--- config.mk ---
export PLATFORM = ihp-sg13g2
export DESIGN_NAME = frame_step_scheduler
export DESIGN_NICKNAME = d
export VERILOG_FILES = /design/src/rtl/vga_timing.sv /design/src/rtl/vblank_detect.sv /design/src/rtl/frame_step_scheduler.sv
export SDC_FILE = /design/constraint.sdc
export NUM_CORES = 1
export LEC_CHECK = 0
export ABC_CLOCK_PERIOD_IN_PS = 2100
export BUFFER_PORTS_ARGS = -buffer_cell sg13g2_buf_2
export CAP_MARGIN = 5
export CELL_PAD_IN_SITES_DETAIL_PLACEMENT = 0
export CELL_PAD_IN_SITES_GLOBAL_PLACEMENT = 1
export CORE_UTILIZATION = 30
export DETAILED_ROUTE_END_ITERATION = 12
export GPL_TIMING_DRIVEN = 1
export HOLD_SLACK_MARGIN = 0.05
export PLACE_DENSITY = 0.69
export SLEW_MARGIN = 20
export SYNTH_ARGS = -nofsm -noshare
export SYNTH_HDL_FRONTEND = slang
export SYNTH_SLANG_ARGS = --single-unit
--- constraint.sdc ---
create_clock -name clk -period 2.1 [get_ports clk]
set_clock_uncertainty 0.15 [all_clocks]
set_input_delay 0.42 -clock clk [delete_from_list [all_inputs] [get_ports clk]]
set_output_delay 0.42 -clock clk [all_outputs]
set_load 0.005 [all_outputs]
--- src/rtl/vga_timing.sv ---
// Shared 640x480@60 timing constants and ball-update FSM encoding.
// Used by vga_sync, vblank_detect and frame_step_scheduler.
package vga_timing;

  localparam int H_ACTIVE = 640;
  localparam int H_TOTAL  = 800;
  localparam int V_ACTIVE = 480;
  localparam int V_TOTAL  = 525;
  localparam int CW       = 10;

  typedef enum logic [1:0] {
    IDLE   = 2'd0,
    REQ    = 2'd1,
    COMMIT = 2'd2,
    WAIT   = 2'd3
  } fss_state_t;

endpackage

--- src/rtl/vblank_detect.sv ---
// Registered one-clk vblank_start / frame_start pulses from vga_sync counts.
// In: clk, reset_n, p_tick, pixel_x, pixel_y. Out: vblank_start, frame_start.
module vblank_detect #(
  parameter int H_TOTAL  = vga_timing::H_TOTAL,
  parameter int V_TOTAL  = vga_timing::V_TOTAL,
  parameter int V_ACTIVE = vga_timing::V_ACTIVE
) (
  input  logic                      clk,
  input  logic                      reset_n,
  input  logic                      p_tick,
  input  logic [vga_timing::CW-1:0] pixel_x,
  input  logic [vga_timing::CW-1:0] pixel_y,
  output logic                      vblank_start,
  output logic                      frame_start
);

  localparam int CW = vga_timing::CW;

  logic line_end;
  assign line_end = p_tick && (pixel_x == CW'(H_TOTAL - 1));

  always_ff @(posedge clk or negedge reset_n) begin
    if (!reset_n) begin
      vblank_start <= 1'b0;
      frame_start  <= 1'b0;
    end else begin
      vblank_start <= line_end && (pixel_y == CW'(V_ACTIVE - 1));
      frame_start  <= line_end && (pixel_y == CW'(V_TOTAL - 1));
    end
  end

endmodule

--- src/rtl/frame_step_scheduler.sv ---
// Tear-free ball update: one physics step per STEP_DIV vblanks, committed in blanking.
// In: clk, reset_n, p_tick, pixel_x/y, enable, step_ack, new_x/y. Out: step_req, ball_x/y, frame_cnt, overrun, busy.
module frame_step_scheduler #(
  parameter int H_TOTAL  = vga_timing::H_TOTAL,
  parameter int V_TOTAL  = vga_timing::V_TOTAL,
  parameter int V_ACTIVE = vga_timing::V_ACTIVE,
  parameter int STEP_DIV = 1,
  parameter int INIT_X   = 320,
  parameter int INIT_Y   = 240
) (
  input  logic                      clk,
  input  logic                      reset_n,
  input  logic                      p_tick,
  input  logic [vga_timing::CW-1:0] pixel_x,
  input  logic [vga_timing::CW-1:0] pixel_y,
  input  logic                      enable,
  input  logic                      step_ack,
  input  logic [vga_timing::CW-1:0] new_x,
  input  logic [vga_timing::CW-1:0] new_y,
  output logic                      step_req,
  output logic [vga_timing::CW-1:0] ball_x,
  output logic [vga_timing::CW-1:0] ball_y,
  output logic [15:0]               frame_cnt,
  output logic                      overrun,
  output logic                      busy
);

  import vga_timing::*;

  logic          vblank_start;
  logic          frame_start;
  fss_state_t    state;
  logic [3:0]    div_cnt;
  logic [CW-1:0] shadow_x;
  logic [CW-1:0] shadow_y;
  logic          launch;

  vblank_detect #(
    .H_TOTAL  (H_TOTAL),
    .V_TOTAL  (V_TOTAL),
    .V_ACTIVE (V_ACTIVE)
  ) u_vblank_detect (
    .clk          (clk),
    .reset_n      (reset_n),
    .p_tick       (p_tick),
    .pixel_x      (pixel_x),
    .pixel_y      (pixel_y),
    .vblank_start (vblank_start),
    .frame_start  (frame_start)
  );

  assign launch = vblank_start && (div_cnt == 4'd0) && enable;
  assign busy   = (state != IDLE);

  always_ff @(posedge clk or negedge reset_n) begin
    if (!reset_n) begin
      div_cnt   <= 4'd0;
      frame_cnt <= 16'd0;
    end else begin
      if (vblank_start)
        div_cnt <= (div_cnt == 4'(STEP_DIV - 1)) ? 4'd0 : div_cnt + 4'd1;
      if (frame_start)
        frame_cnt <= frame_cnt + 16'd1;
    end
  end

  always_ff @(posedge clk or negedge reset_n) begin
    if (!reset_n) begin
      state    <= IDLE;
      step_req <= 1'b0;
      overrun  <= 1'b0;
      ball_x   <= CW'(INIT_X);
      ball_y   <= CW'(INIT_Y);
      shadow_x <= '0;
      shadow_y <= '0;
    end else begin
      overrun <= 1'b0;
      unique case (state)
        IDLE: begin
          if (launch) begin
            state    <= REQ;
            step_req <= 1'b1;
          end
        end
        REQ: begin
          // ack beats a simultaneous frame_start
          if (step_ack) begin
            shadow_x <= new_x;
            shadow_y <= new_y;
            step_req <= 1'b0;
            state    <= COMMIT;
          end else if (frame_start) begin
            step_req <= 1'b0;
            overrun  <= 1'b1;
            state    <= IDLE;
          end
        end
        COMMIT: begin
          ball_x <= shadow_x;
          ball_y <= shadow_y;
          state  <= WAIT;
        end
        WAIT: begin
          // engine still holding ack: this vblank's step is lost
          if (step_ack) begin
            if (launch)
              overrun <= 1'b1;
          end else if (launch) begin
            state    <= REQ;
            step_req <= 1'b1;
          end else begin
            state <= IDLE;
          end
        end
        default: state <= IDLE;
      endcase
    end
  end

endmodule
### Word level (Yosys, flattened, before mapping)

Index checks and enable logic that the tools add are counted.

* add/subtract/negate cells: 2
* equality and inequality tests: 9
* mux-type cells: 17
* reduce and logical (&&, ||, !) cells: 12

Operators by type and width (number)
* $eq 10x10->1 const B: 2
* $add 16x1->16 const B: 1
* $eq 10x9->1 const B: 1
* $mux 1: 9
* $mux 2: 4
* $pmux 2 s4: 1
* $reduce_and 3->1: 2
* $logic_and 1x1->1: 5
* $add 4x1->4 const B: 1
* $eq 2x2->1 const B: 2
* $logic_not 4->1: 1
* $mux 4: 1
* $ne 2x2->1 const B: 2
* $ne 3x2->1 const B: 1
* $pmux 1 s3: 1
* $reduce_bool 3->1: 1
* $eq 2x1->1 const B: 1
* $logic_not 2->1: 1
* $pmux 1 s2: 1
* $reduce_and 2->1: 1
* $reduce_bool 2->1: 1

* flip-flop bits (word level): 66
* input port bits: 45
* output and inout bits: 39
* word-level logic and storage cells: 51

### Logic depth before layout (Yosys ltp)

Gate-level depths: netlist of the first run.

* word-level depth: 6
* mapped depth: 5

### By module

A second synthesis of the first run with hierarchy kept.

* cell total of the unflattened synthesis: 215
* area, all modules: 5007.7 um2

Modules (own cells, without submodules)
* frame_step_scheduler: instances 1, cells each 199, area each 4755.5 um2, sequential area each 3135.3 um2
* vblank_detect: instances 1, cells each 16, area each 252.2 um2, sequential area each 98.0 um2

### Least setup slack after synthesis of the first run

Ideal clock, no wire load.

* path kind: input to register
* from: input port pixel_x[1] (netlist name)
* to: register u_vblank_detect.frame_start
* library setup time: 0.139 ns
* arrival time: 0.794 ns
* required time: 1.811 ns
* path slack: 1.016 ns
* stages on the path: 3
* path through: and4_1 nand3_1 nor4_1

* cells in the longest elaborated chain, start to end: 3

Ends and longest elaborated chain
* start, declared: line frame_step_scheduler.sv:14 `input logic [vga_timing::CW-1:0] pixel_x,`
* $eq 10x10->1: line vblank_detect.sv:20 `assign line_end = p_tick && (pixel_x == CW'(H_TOTAL - 1));`
* $logic_and 1x1->1: line vblank_detect.sv:20
* $logic_and 1x1->1: line vblank_detect.sv:28 `frame_start <= line_end && (pixel_y == CW'(V_TOTAL - 1));`
* end signal, assigned: line vblank_detect.sv:28
* end, declared: line vblank_detect.sv:14 `output logic frame_start`

Every way passes these cells.
A chain may end at the register's enable or synchronous reset.

==> results of run 1 <==
## worst max-delay path: stages (launching register included)
cell	delay (ns)
dfrbpq_1	0.26
nand4_1	0.27
buf_1	0.20
nor4_1	0.26
xor2_1	0.15
## where the power goes
group,internal [uW],switching (uW)
Combinational,436,261
Sequential,2280,142
Clock,593,367
## registers in the layout, indices dropped and copies added, names as in the netlist
| name | cells |
|---|---|
| div_cnt | 4 |
| shadow_y | 10 |
| shadow_x | 10 |
| ball_x | 10 |
| state | 2 |
| overrun | 1 |
| ball_y | 10 |
| frame_cnt | 16 |
| u_vblank_detect.frame_start | 1 |
| step_req | 1 |
| u_vblank_detect.vblank_start | 1 |
## cell families after synthesis
family / Yosys count / synth area share (%)
muxes: 34 / 12.4
AOI/OAI and AO/OA: 14 / 2.66
DFF: 66 / 65.0
xor gates and xnor gates: 19 / 5.54
buffers and inverters: 22 / 2.95
and+or+nand+nor: 59 / 11.5
## stage by stage
step	std cells	hold WS (ns)
after floorplan	214	0.107
after global placement	309	0.118
after detailed placement	309	0.121
after CTS	340	0.0908
after global routing	340	0.0799
final	340	0.104
## cell usage after synthesis (3+ instances only)
| cell | instances | area (sq um) |
|---|---|---|
| buf_2 | 4 | 36.3 |
| dfrbpq_1 | 66 | 3230 |
| nand4_1 | 7 | 76.2 |
| nor4_1 | 8 | 87.1 |
| inv_1 | 15 | 81.6 |
| nor2b_1 | 6 | 54.4 |
| nand2_1 | 12 | 87.1 |
| o21ai_1 | 10 | 90.7 |
| xnor2_1 | 11 | 160 |
| xor2_1 | 8 | 116 |
| mux2_1 | 34 | 617 |
| nand3_1 | 9 | 81.6 |
| nor3_1 | 3 | 27.2 |
## per-layer routing
layer	vias up	GRT usage (%)	part of all wire, %	wire length, um
Metal5	-	0	0	0
Metal4	0	0	0.42	38
Metal3	6	8.71	48	4360
Metal2	875	10.9	51	4600
Metal1	1038	-	-	-
## layout make-up
type,count,area [sq um]
clock inverters,14,76.2
fillers,988,9710
flip-flops and latches,66,3230
inverters,15,81.6
multi-input cells,126,1600
repair buffers,102,893
clock buffers,17,392
## path summary, 6_finish.rpt
path	startpoint	to	depth (start not counted)
setup / recovery	u_vblank_detect.frame_start	frame_cnt[12]	4
min in group asynchronous	reset_n	div_cnt[0]	2
max in group asynchronous	reset_n	ball_x[4]	3
setup reg to reg	u_vblank_detect.frame_start	frame_cnt[12]	4
hold / removal	pixel_y[4]	u_vblank_detect.vblank_start	3
hold reg to reg	frame_cnt[15]	frame_cnt[15]	1
==> flow_metrics.env, run 1 <==
export IMPL_maxCapViolCount=0
export IMPL_status="finished with violations"
export IMPL_ys_flop_type="dfrbpq_1"
export IMPL_cts_setup_buffers=0
export IMPL_clock_sinks=66
export IMPL_finalPower_uw=4080
export IMPL_die_w_um=164
export IMPL_port_buffers=83
export IMPL_rsz0062_at_grt="no"
export IMPL_start_util_pct=31.1
export IMPL_clkLatencyLatePin_ns=0.33
export IMPL_power_leakage_uw=0.645
export IMPL_netlist_area_sq_um=4980
export IMPL_ant_nets=0
export IMPL_rows=33
export IMPL_hold_violations=0
export IMPL_start_kind="flip-flop"
export IMPL_num_nets_final=373
export IMPL_cts_resized=0
export IMPL_drv_fanout=1
export IMPL_numCtsBuffers=17
export IMPL_violations="fanout limit"
export IMPL_cts_tree="done"
export IMPL_synth_fp_nets=259
export IMPL_dieArea_sq_um=26800
export IMPL_drive_above_1_share_pct=30.0
export IMPL_routed_wirelength_um=9000
export IMPL_fin_crit_sh_pct=67.4
export IMPL_setup_ws_ns=0.685
export IMPL_ys_warnings_count=1
export IMPL_crit_required_ns=2.15
export IMPL_dp_hpwl_um=6980
export IMPL_critPathArrivalTime_ns=1.47
export IMPL_utilization_pct=39.2
export IMPL_cts_hold_buffers=0
export IMPL_end_kind="flip-flop"
export IMPL_clk_pin_slew_ns=0.03
export IMPL_cts_buffer_depth=2
export IMPL_fin_crit_ns=1.42
export IMPL_core_sq_um=16000
export IMPL_dp_slack_ns=0.652
export IMPL_syn_to_final_growth_pct=26.0
export IMPL_relSlewSlack_pct=86.2
export IMPL_power_density_nw_per_um2=650
export IMPL_hp_class="primary input to flip-flop"
export IMPL_cts_root_buf="buf_4"
export IMPL_most_common_layout_cells="84 x buf_2, 66 x dfrbpq_1, 34 x mux2_1"
export IMPL_grt_max_degree=17
export IMPL_htree_levels=4
export IMPL_ir_drop_v=0.00443
export IMPL_wire_per_inst_um=26.5
export IMPL_antenna_found_initial=0
export IMPL_final_common_cell="buf_2"
export IMPL_firstDrtPassIters=4
export IMPL_diodes=0
export IMPL_ios=84
export IMPL_cp_max_fo=8
export IMPL_finalMaxSlewViolations=0
export IMPL_num_vias=1919
export IMPL_syn_instance_count=214
export IMPL_drc=0
export IMPL_grt_pass1_vias=2198
export IMPL_viasPerCell=5.64
export IMPL_global_route_usage_total_pct=4.85
export IMPL_dpl_cell_area_sq_um=5800
export IMPL_criticalPathCategory="flip-flop to flip-flop"
export IMPL_setup_viol=0
export IMPL_syn_area_per_cell_sq_um=23.3
export IMPL_nWellTaps=0
export IMPL_place_gp_congestion=0.551
export IMPL_ys_ff_latch=66
export IMPL_grt_ovfl_total=0
export IMPL_fin_area_sq_um=6270
export IMPL_grt_pass1_wl_um=14000
export IMPL_ys_types=26
export IMPL_seq_area_frac_synth_pct=65.0
export IMPL_clock_fmax_mhz=707
export IMPL_die_h_um=164
export IMPL_ff2ff_setup_slack_ns=0.68
export IMPL_dr_first_iter_drc_count=114
export IMPL_tightest_slew_ns=0.347
export IMPL_fin_tns_setup_ns=0
(Power assumes the default switching activity.)
==> run 2, diff against run 1 <==
--- a/config.mk
+++ b/config.mk
@@ -5,7 +5,7 @@
 export SDC_FILE = /design/constraint.sdc
 export NUM_CORES = 1
 export LEC_CHECK = 0
-export ABC_CLOCK_PERIOD_IN_PS = 2100
+export ABC_CLOCK_PERIOD_IN_PS = 1400
 export BUFFER_PORTS_ARGS = -buffer_cell sg13g2_buf_2
 export CAP_MARGIN = 5
 export CELL_PAD_IN_SITES_DETAIL_PLACEMENT = 0
==> constraint.sdc (replaced) <==
create_clock -name clk -period 1.4 [get_ports clk]
set_clock_uncertainty 0.15 [all_clocks]
set_input_delay 0.28 -clock clk [delete_from_list [all_inputs] [get_ports clk]]
set_output_delay 0.28 -clock clk [all_outputs]
set_load 0.005 [all_outputs]
==> run 2 against run 1 <==
Compared with the run above: the run still ends with fanout limit unresolved; core utilization up 3.8 points; via count increased by 5.7%; global-route usage is 0.33 points higher; power is 52% higher; count of clock-buffer cells in the layout unchanged; sequential power grew 50%; worst hold slack worse by 0.033 ns; first-iteration DRC count shrank 12%; critical path type is now primary input to flip-flop; largest power group unchanged.
==> flow_metrics.env, run 2 (same netlist as run 1, synthesis figures left out) <==
export IMPL_status="finished with violations"
export IMPL_violations="fanout limit"
export IMPL_rsz0062_at_grt="no"
export IMPL_syn_to_final_growth_pct=38.1
export IMPL_wl_metal3_um=4300
export IMPL_drc=0
export IMPL_rr_worst_depth=4
export IMPL_drv_fanout=1
export IMPL_most_common_layout_cells="88 x buf_2, 66 x dfrbpq_1, 34 x mux2_1"
export IMPL_switching_share_pct=18.8
export IMPL_num_nets_final=408
export IMPL_instances_no_fill=375
export IMPL_clkLatencyLatePin_ns=0.33
export IMPL_startpoint="pixel_y[5]"
export IMPL_relSlewSlack_pct=87.6
export IMPL_place_gp_congestion=0.549
export IMPL_critPathArrivalTime_ns=1.39
export IMPL_global_route_usage_total_pct=5.18
export IMPL_die_w_um=164
export IMPL_combPwrFrac_pct=18.2
export IMPL_numCtsBuffers=17
export IMPL_ant_nets=0
export IMPL_power_density_nw_per_um2=899
export IMPL_hp_class="primary input to async pin"
export IMPL_routed_wirelength_um=9620
export IMPL_criticalPathCategory="primary input to flip-flop"
export IMPL_setup_viol=0
export IMPL_ios=84
export IMPL_start_util_pct=31.1
export IMPL_cp_max_fo=2
export IMPL_start_kind="primary input"
export IMPL_dieArea_sq_um=26800
export IMPL_metal4_length_um=69
export IMPL_port_buffers=83
export IMPL_dp_cells=311
export IMPL_htree_levels=4
export IMPL_rr_startpoint="frame_cnt[0]"
export IMPL_grt_pass1_vias=2235
export IMPL_antenna_found_initial=0
export IMPL_largest_register_ffs=16
export IMPL_cts_buffer_depth=2
export IMPL_fin_area_sq_um=6870
export IMPL_switchingPower_uw=1160
export IMPL_clock_fmax_mhz=739
export IMPL_fin_crit_ns=1.35
export IMPL_cts_root_buf="buf_4"
export IMPL_die_h_um=164
export IMPL_dpl_cell_area_sq_um=5860
export IMPL_rows=33
export IMPL_maxCapViolCount=0
export IMPL_seqPwrFrac_pct=58.6
export IMPL_fin_tns_setup_ns=0
export IMPL_finalMaxSlewViolations=0
export IMPL_cts_tree="done"
export IMPL_drive_above_1_share_pct=29.3
export IMPL_hold_violations=0
export IMPL_wl_metal2_um=5260
export IMPL_finalPower_uw=6180
export IMPL_diodes=0
export IMPL_dp_hpwl_um=7130
export IMPL_end_kind="flip-flop"
export IMPL_intPower_uw=5020
export IMPL_crit_required_ns=1.44
export IMPL_firstDrtPassIters=4
export IMPL_clock_sinks=66
export IMPL_num_vias=2028
export IMPL_clock_power_share_pct=23.2
export IMPL_clk_pin_slew_ns=0.03
export IMPL_grt_max_degree=17
export IMPL_ir_drop_v=0.00817
export IMPL_utilization_pct=43.0
export IMPL_grt_ovfl_total=0
export IMPL_dr_first_iter_drc_count=100
export IMPL_grt_pass1_wl_um=15100
export IMPL_viasPerCell=5.41
export IMPL_final_common_cell="buf_2"
export IMPL_fin_crit_sh_pct=96.6
export IMPL_tightest_slew_ns=0.311
export IMPL_nWellTaps=0
export IMPL_wire_per_inst_um=25.7
export IMPL_regMostFlops="frame_cnt"
export IMPL_power_leakage_uw=0.620
export IMPL_core_sq_um=16000
==> run 2: cell types whose count changed in the layout (fill, tap and decap cells not counted), sizes merged <==
cell         delta
dlygate4sd3    +33
buf             +2
==> run 2: path summary, 6_finish.rpt <==
check	endpoint	slack [ns]
setup reg to reg	frame_cnt[13]	0.13
min in group clk	u_vblank_detect.frame_start	0.07
setup / recovery	u_vblank_detect.vblank_start	0.05
max in group asynchronous	ball_x[0]	0.55
hold / removal	frame_cnt[12]	0.07
hold reg to reg	frame_cnt[15]	0.13
==> run 2: through the flow <==
step	setup WS, ns	hold WS [ns]
CTS	0.000989	0.0516
global placement	0.168	0.119
finish	0.0470	0.0707
detailed placement	0.137	0.123
floorplan	0.329	0.107
global route	0.0145	0.0534
==> run 2: layout make-up <==
class | count | area (sq um)
clock buffer | 17 | 392
fill | 958 | 9110
sequential | 66 | 3230
timing repair buffer | 137 | 1480
inverter | 15 | 81.6
multi-input combinational | 126 | 1610
clock inverter | 14 | 76.2
==> run 2: routing by layer <==
metal,vias to the layer above,share of wire (%),track usage [%]
Metal1,1108,-,-
Metal2,906,55,12.6
Metal3,14,45,8.50
Metal4,0,0.72,0
Metal5,-,0,0
==> run 2: power groups by stage <==
stage / combinational [uW] / clock [uW] / sequential, uW
2_1_floorplan: 660 / 0 / 3590
3_3_place_gp: 1080 / 0 / 3650
3_5_place_dp: 1090 / 0 / 3660
4_1_cts: 1160 / 1470 / 3630
5_1_grt: 1260 / 1560 / 3670
6_report: 1130 / 1430 / 3620
==> run 2: what timing repair did <==
item | CTS | global route
setup buffers | 0 | 0
setup endpoints to repair | 0 | 1
hold endpoints to repair | 23 | 0
resized for setup | 0 | 1
hold buffers | 33 | 0
==> run 2: worst max-delay path: stages <==
cell and delay (ns):
dlygate4sd3_1 0.36, buf_2 0.07, nor2b_1 0.05, nand4_1 0.08, dlygate4sd3_1 0.42, nor4_1 0.13
==> run 3, diff against run 2 <==
--- a/config.mk
+++ b/config.mk
@@ -5,6 +5,7 @@
 export SDC_FILE = /design/constraint.sdc
 export NUM_CORES = 1
 export LEC_CHECK = 0
+export ABC_AREA = 1
 export ABC_CLOCK_PERIOD_IN_PS = 1400
 export BUFFER_PORTS_ARGS = -buffer_cell sg13g2_buf_2
 export CAP_MARGIN = 5
@@ -14,7 +15,7 @@
 export DETAILED_ROUTE_END_ITERATION = 12
 export GPL_TIMING_DRIVEN = 1
 export HOLD_SLACK_MARGIN = 0.05
-export PLACE_DENSITY = 0.69
+export PLACE_DENSITY = 0.7
 export SLEW_MARGIN = 20
 export SYNTH_ARGS = -nofsm -noshare
 export SYNTH_HDL_FRONTEND = slang
==> run 3 against run 2 <==
Compared with the run above: the run still ends with fanout limit unresolved; worst hold slack improved by 0.0057 ns; clock power about the same; sequential power is 5.5% lower; largest power group unchanged.
==> flow_metrics.env, run 3 <==
export IMPL_clk_pin_slew_ns=0.03
export IMPL_relSlewSlack_pct=90.3
export IMPL_ys_warnings_count=1
export IMPL_hold_violations=0
export IMPL_grt_ovfl_total=0
export IMPL_synth_area_leaders="dfrbpq_1 66%, mux2_1 5.9%, a21oi_1 5.2%, nor2_1 4.3%, inv_1 3.6%"
export IMPL_dpl_cell_area_sq_um=5910
export IMPL_largest_register_ffs=16
export IMPL_grt_pass1_wl_um=15500
export IMPL_power_density_nw_per_um2=818
export IMPL_drc=0
export IMPL_synth_most_common_cell="dfrbpq_1"
export IMPL_syn_instance_count=242
export IMPL_global_route_usage_total_pct=5.34
export IMPL_ios=84
export IMPL_ant_nets=0
export IMPL_clock_fmax_mhz=722
export IMPL_metal4_length_um=102
export IMPL_ys_types=22
export IMPL_instances_no_fill=436
export IMPL_num_nets_final=469
export IMPL_critPathArrivalTime_ns=1.45
export IMPL_status="finished with violations"
export IMPL_viasPerCell=5.01
export IMPL_critical_path_cell_chain="nand2_2 -> nor2_2 -> nand4_1 -> nor3_2 -> nand3_1 -> buf_4 -> nor3_2 -> nand3_1 -> xnor2_1"
export IMPL_cts_root_buf="buf_4"
export IMPL_synth_largest_area_cell="dfrbpq_1"
export IMPL_syn_to_final_growth_pct=46.8
export IMPL_core_sq_um=15900
export IMPL_dp_cells=354
export IMPL_wl_metal3_um=3980
export IMPL_tightest_slew_ns=0.244
export IMPL_violations="fanout limit"
export IMPL_synth_top_area_share_pct=66.1
export IMPL_ir_drop_v=0.00513
export IMPL_final_common_cell="buf_2"
export IMPL_htree_levels=4
export IMPL_synthTopCellsByCount="66 x dfrbpq_1, 32 x inv_1, 29 x nor2_1"
export IMPL_fin_area_sq_um=7180
export IMPL_clock_sinks=66
export IMPL_antenna_found_initial=0
export IMPL_cts_tree="done"
export IMPL_rows=33
export IMPL_combPwrFrac_pct=17.4
export IMPL_nWellTaps=0
export IMPL_die_w_um=163
export IMPL_cpPeakStageDelay_ns=0.19
export IMPL_criticalPathCategory="flip-flop to flip-flop"
export IMPL_power_leakage_uw=0.599
export IMPL_diodes=0
export IMPL_intPower_uw=4730
export IMPL_wire_per_inst_um=22.7
export IMPL_finalMaxSlewViolations=0
export IMPL_numCtsBuffers=17
export IMPL_grt_max_degree=17
export IMPL_regMostFlops="frame_cnt"
export IMPL_wl_metal2_um=5830
export IMPL_clock_power_share_pct=24.4
export IMPL_cts_buffer_depth=2
export IMPL_routed_wirelength_um=9910
export IMPL_end_kind="flip-flop"
export IMPL_crit_slowest_cell="dfrbpq_1"
export IMPL_crit_family="simple AND/OR/NAND/NOR gates"
export IMPL_drv_fanout=1
export IMPL_dp_hpwl_um=7080
export IMPL_fin_crit_ns=1.39
export IMPL_drive_above_1_share_pct=27.1
export IMPL_grt_pass1_vias=2285
export IMPL_ys_flop_type="dfrbpq_1"
export IMPL_syn_area_per_cell_sq_um=20.2
export IMPL_maxCapViolCount=0
export IMPL_num_vias=2185
export IMPL_ys_ff_latch=66
export IMPL_highest_layer="Metal4"
export IMPL_seq_area_frac_synth_pct=66.1
export IMPL_cp_max_fo=4
export IMPL_port_buffers=83
export IMPL_crit_required_ns=1.46
export IMPL_dieArea_sq_um=26500
export IMPL_fin_crit_sh_pct=99.0
export IMPL_start_util_pct=30.8
export IMPL_die_h_um=163
export IMPL_seqPwrFrac_pct=58.2
export IMPL_firstDrtPassIters=4
export IMPL_most_common_layout_cells="88 x buf_2, 64 x dfrbpq_1, 46 x inv_1"
export IMPL_netlist_area_sq_um=4890
export IMPL_synth_fp_nets=287
export IMPL_rsz0062_at_grt="yes"
export IMPL_dr_first_iter_drc_count=68
export IMPL_start_kind="flip-flop"
export IMPL_switching_share_pct=19.5
export IMPL_switchingPower_uw=1150
export IMPL_setup_viol=0
export IMPL_hp_class="primary input to flip-flop"
export IMPL_clkLatencyLatePin_ns=0.33
export IMPL_place_gp_congestion=0.580
export IMPL_cp_buffers_inverters=1
-- run 3: worst paths after layout --
path	startpoint	end	slack, ns	depth (start not counted)
max in group asynchronous	reset_n	shadow_x[5]	0.73	3
min	step_ack	state[1]	0.08	3
min in group asynchronous	reset_n	shadow_y[3]	0.14	2
max	frame_cnt[2]	frame_cnt[15]	0.01	9
min reg2reg	shadow_y[6]	ball_y[6]	0.12	1
max reg2reg	frame_cnt[2]	frame_cnt[15]	0.01	9
-- run 3: power by group through the flow --
stage / sequential [uW] / clock [uW] / combinational (uW)
after floorplan: 3410 / 0 / 517
after global placement: 3440 / 0 / 943
after detailed placement: 3450 / 0 / 953
after CTS: 3420 / 1470 / 1040
after global routing: 3460 / 1560 / 1150
final: 3420 / 1440 / 1020
-- run 3: per-layer routing --
layer | global-route usage, % | up-vias
Metal1 | - | 1218
Metal2 | 14.4 | 948
Metal3 | 7.75 | 19
Metal4 | 0 | 0
Metal5 | 0 | -
-- run 3: what timing repair did --
item | 4_1_cts | 5_1_grt
endpoints found under the hold margin | 24 | 0
setup endpoints to repair | 2 | 7
pin swaps | 2 | 5
hold buffers | 45 | 0
setup buffers | 2 | 4
gates resized for setup | 0 | 2
-- run 3: worst min-delay path: cells and delay by family --
| kind | cells | cell delay [ns] |
|---|---|---|
| buf+inv | 1 | 0.07 |
| simple gates | 2 | 0.16 |
-- run 3: final cells by class --
| cell class | count | area, sq um |
|---|---|---|
| clock buffer | 17 | 392 |
| multi-input combinational | 137 | 1450 |
| timing repair buffer | 170 | 1850 |
| inverter | 32 | 174 |
| sequential | 66 | 3240 |
| clock inverter | 14 | 76.2 |
| fill | 922 | 8690 |
-- run 3: stage by stage --
step	setup TNS [ns]	util (%)	power (uW)	hold slack, ns	setup slack, ns
finish	0	45.2	5870	0.0764	0.0146
global route	-0.420	45.2	6180	0.0993	-0.119
CTS	-0.00244	44.9	5930	0.0654	-0.00244
detailed placement	-0.0492	37.3	4400	0.113	-0.0337
global placement	-0.00266	37.3	4380	0.110	-0.00266
floorplan	-0.379	-	3930	0.0973	-0.141
-- run 3: logic make-up after synthesis --
kind of cell,after synthesis,synth area share [%]
xor+xnor,11,3.27
flops,66,66.1
buf+inv,39,4.60
simple gates,73,13.2
mux,16,5.94
compound gates,37,6.90
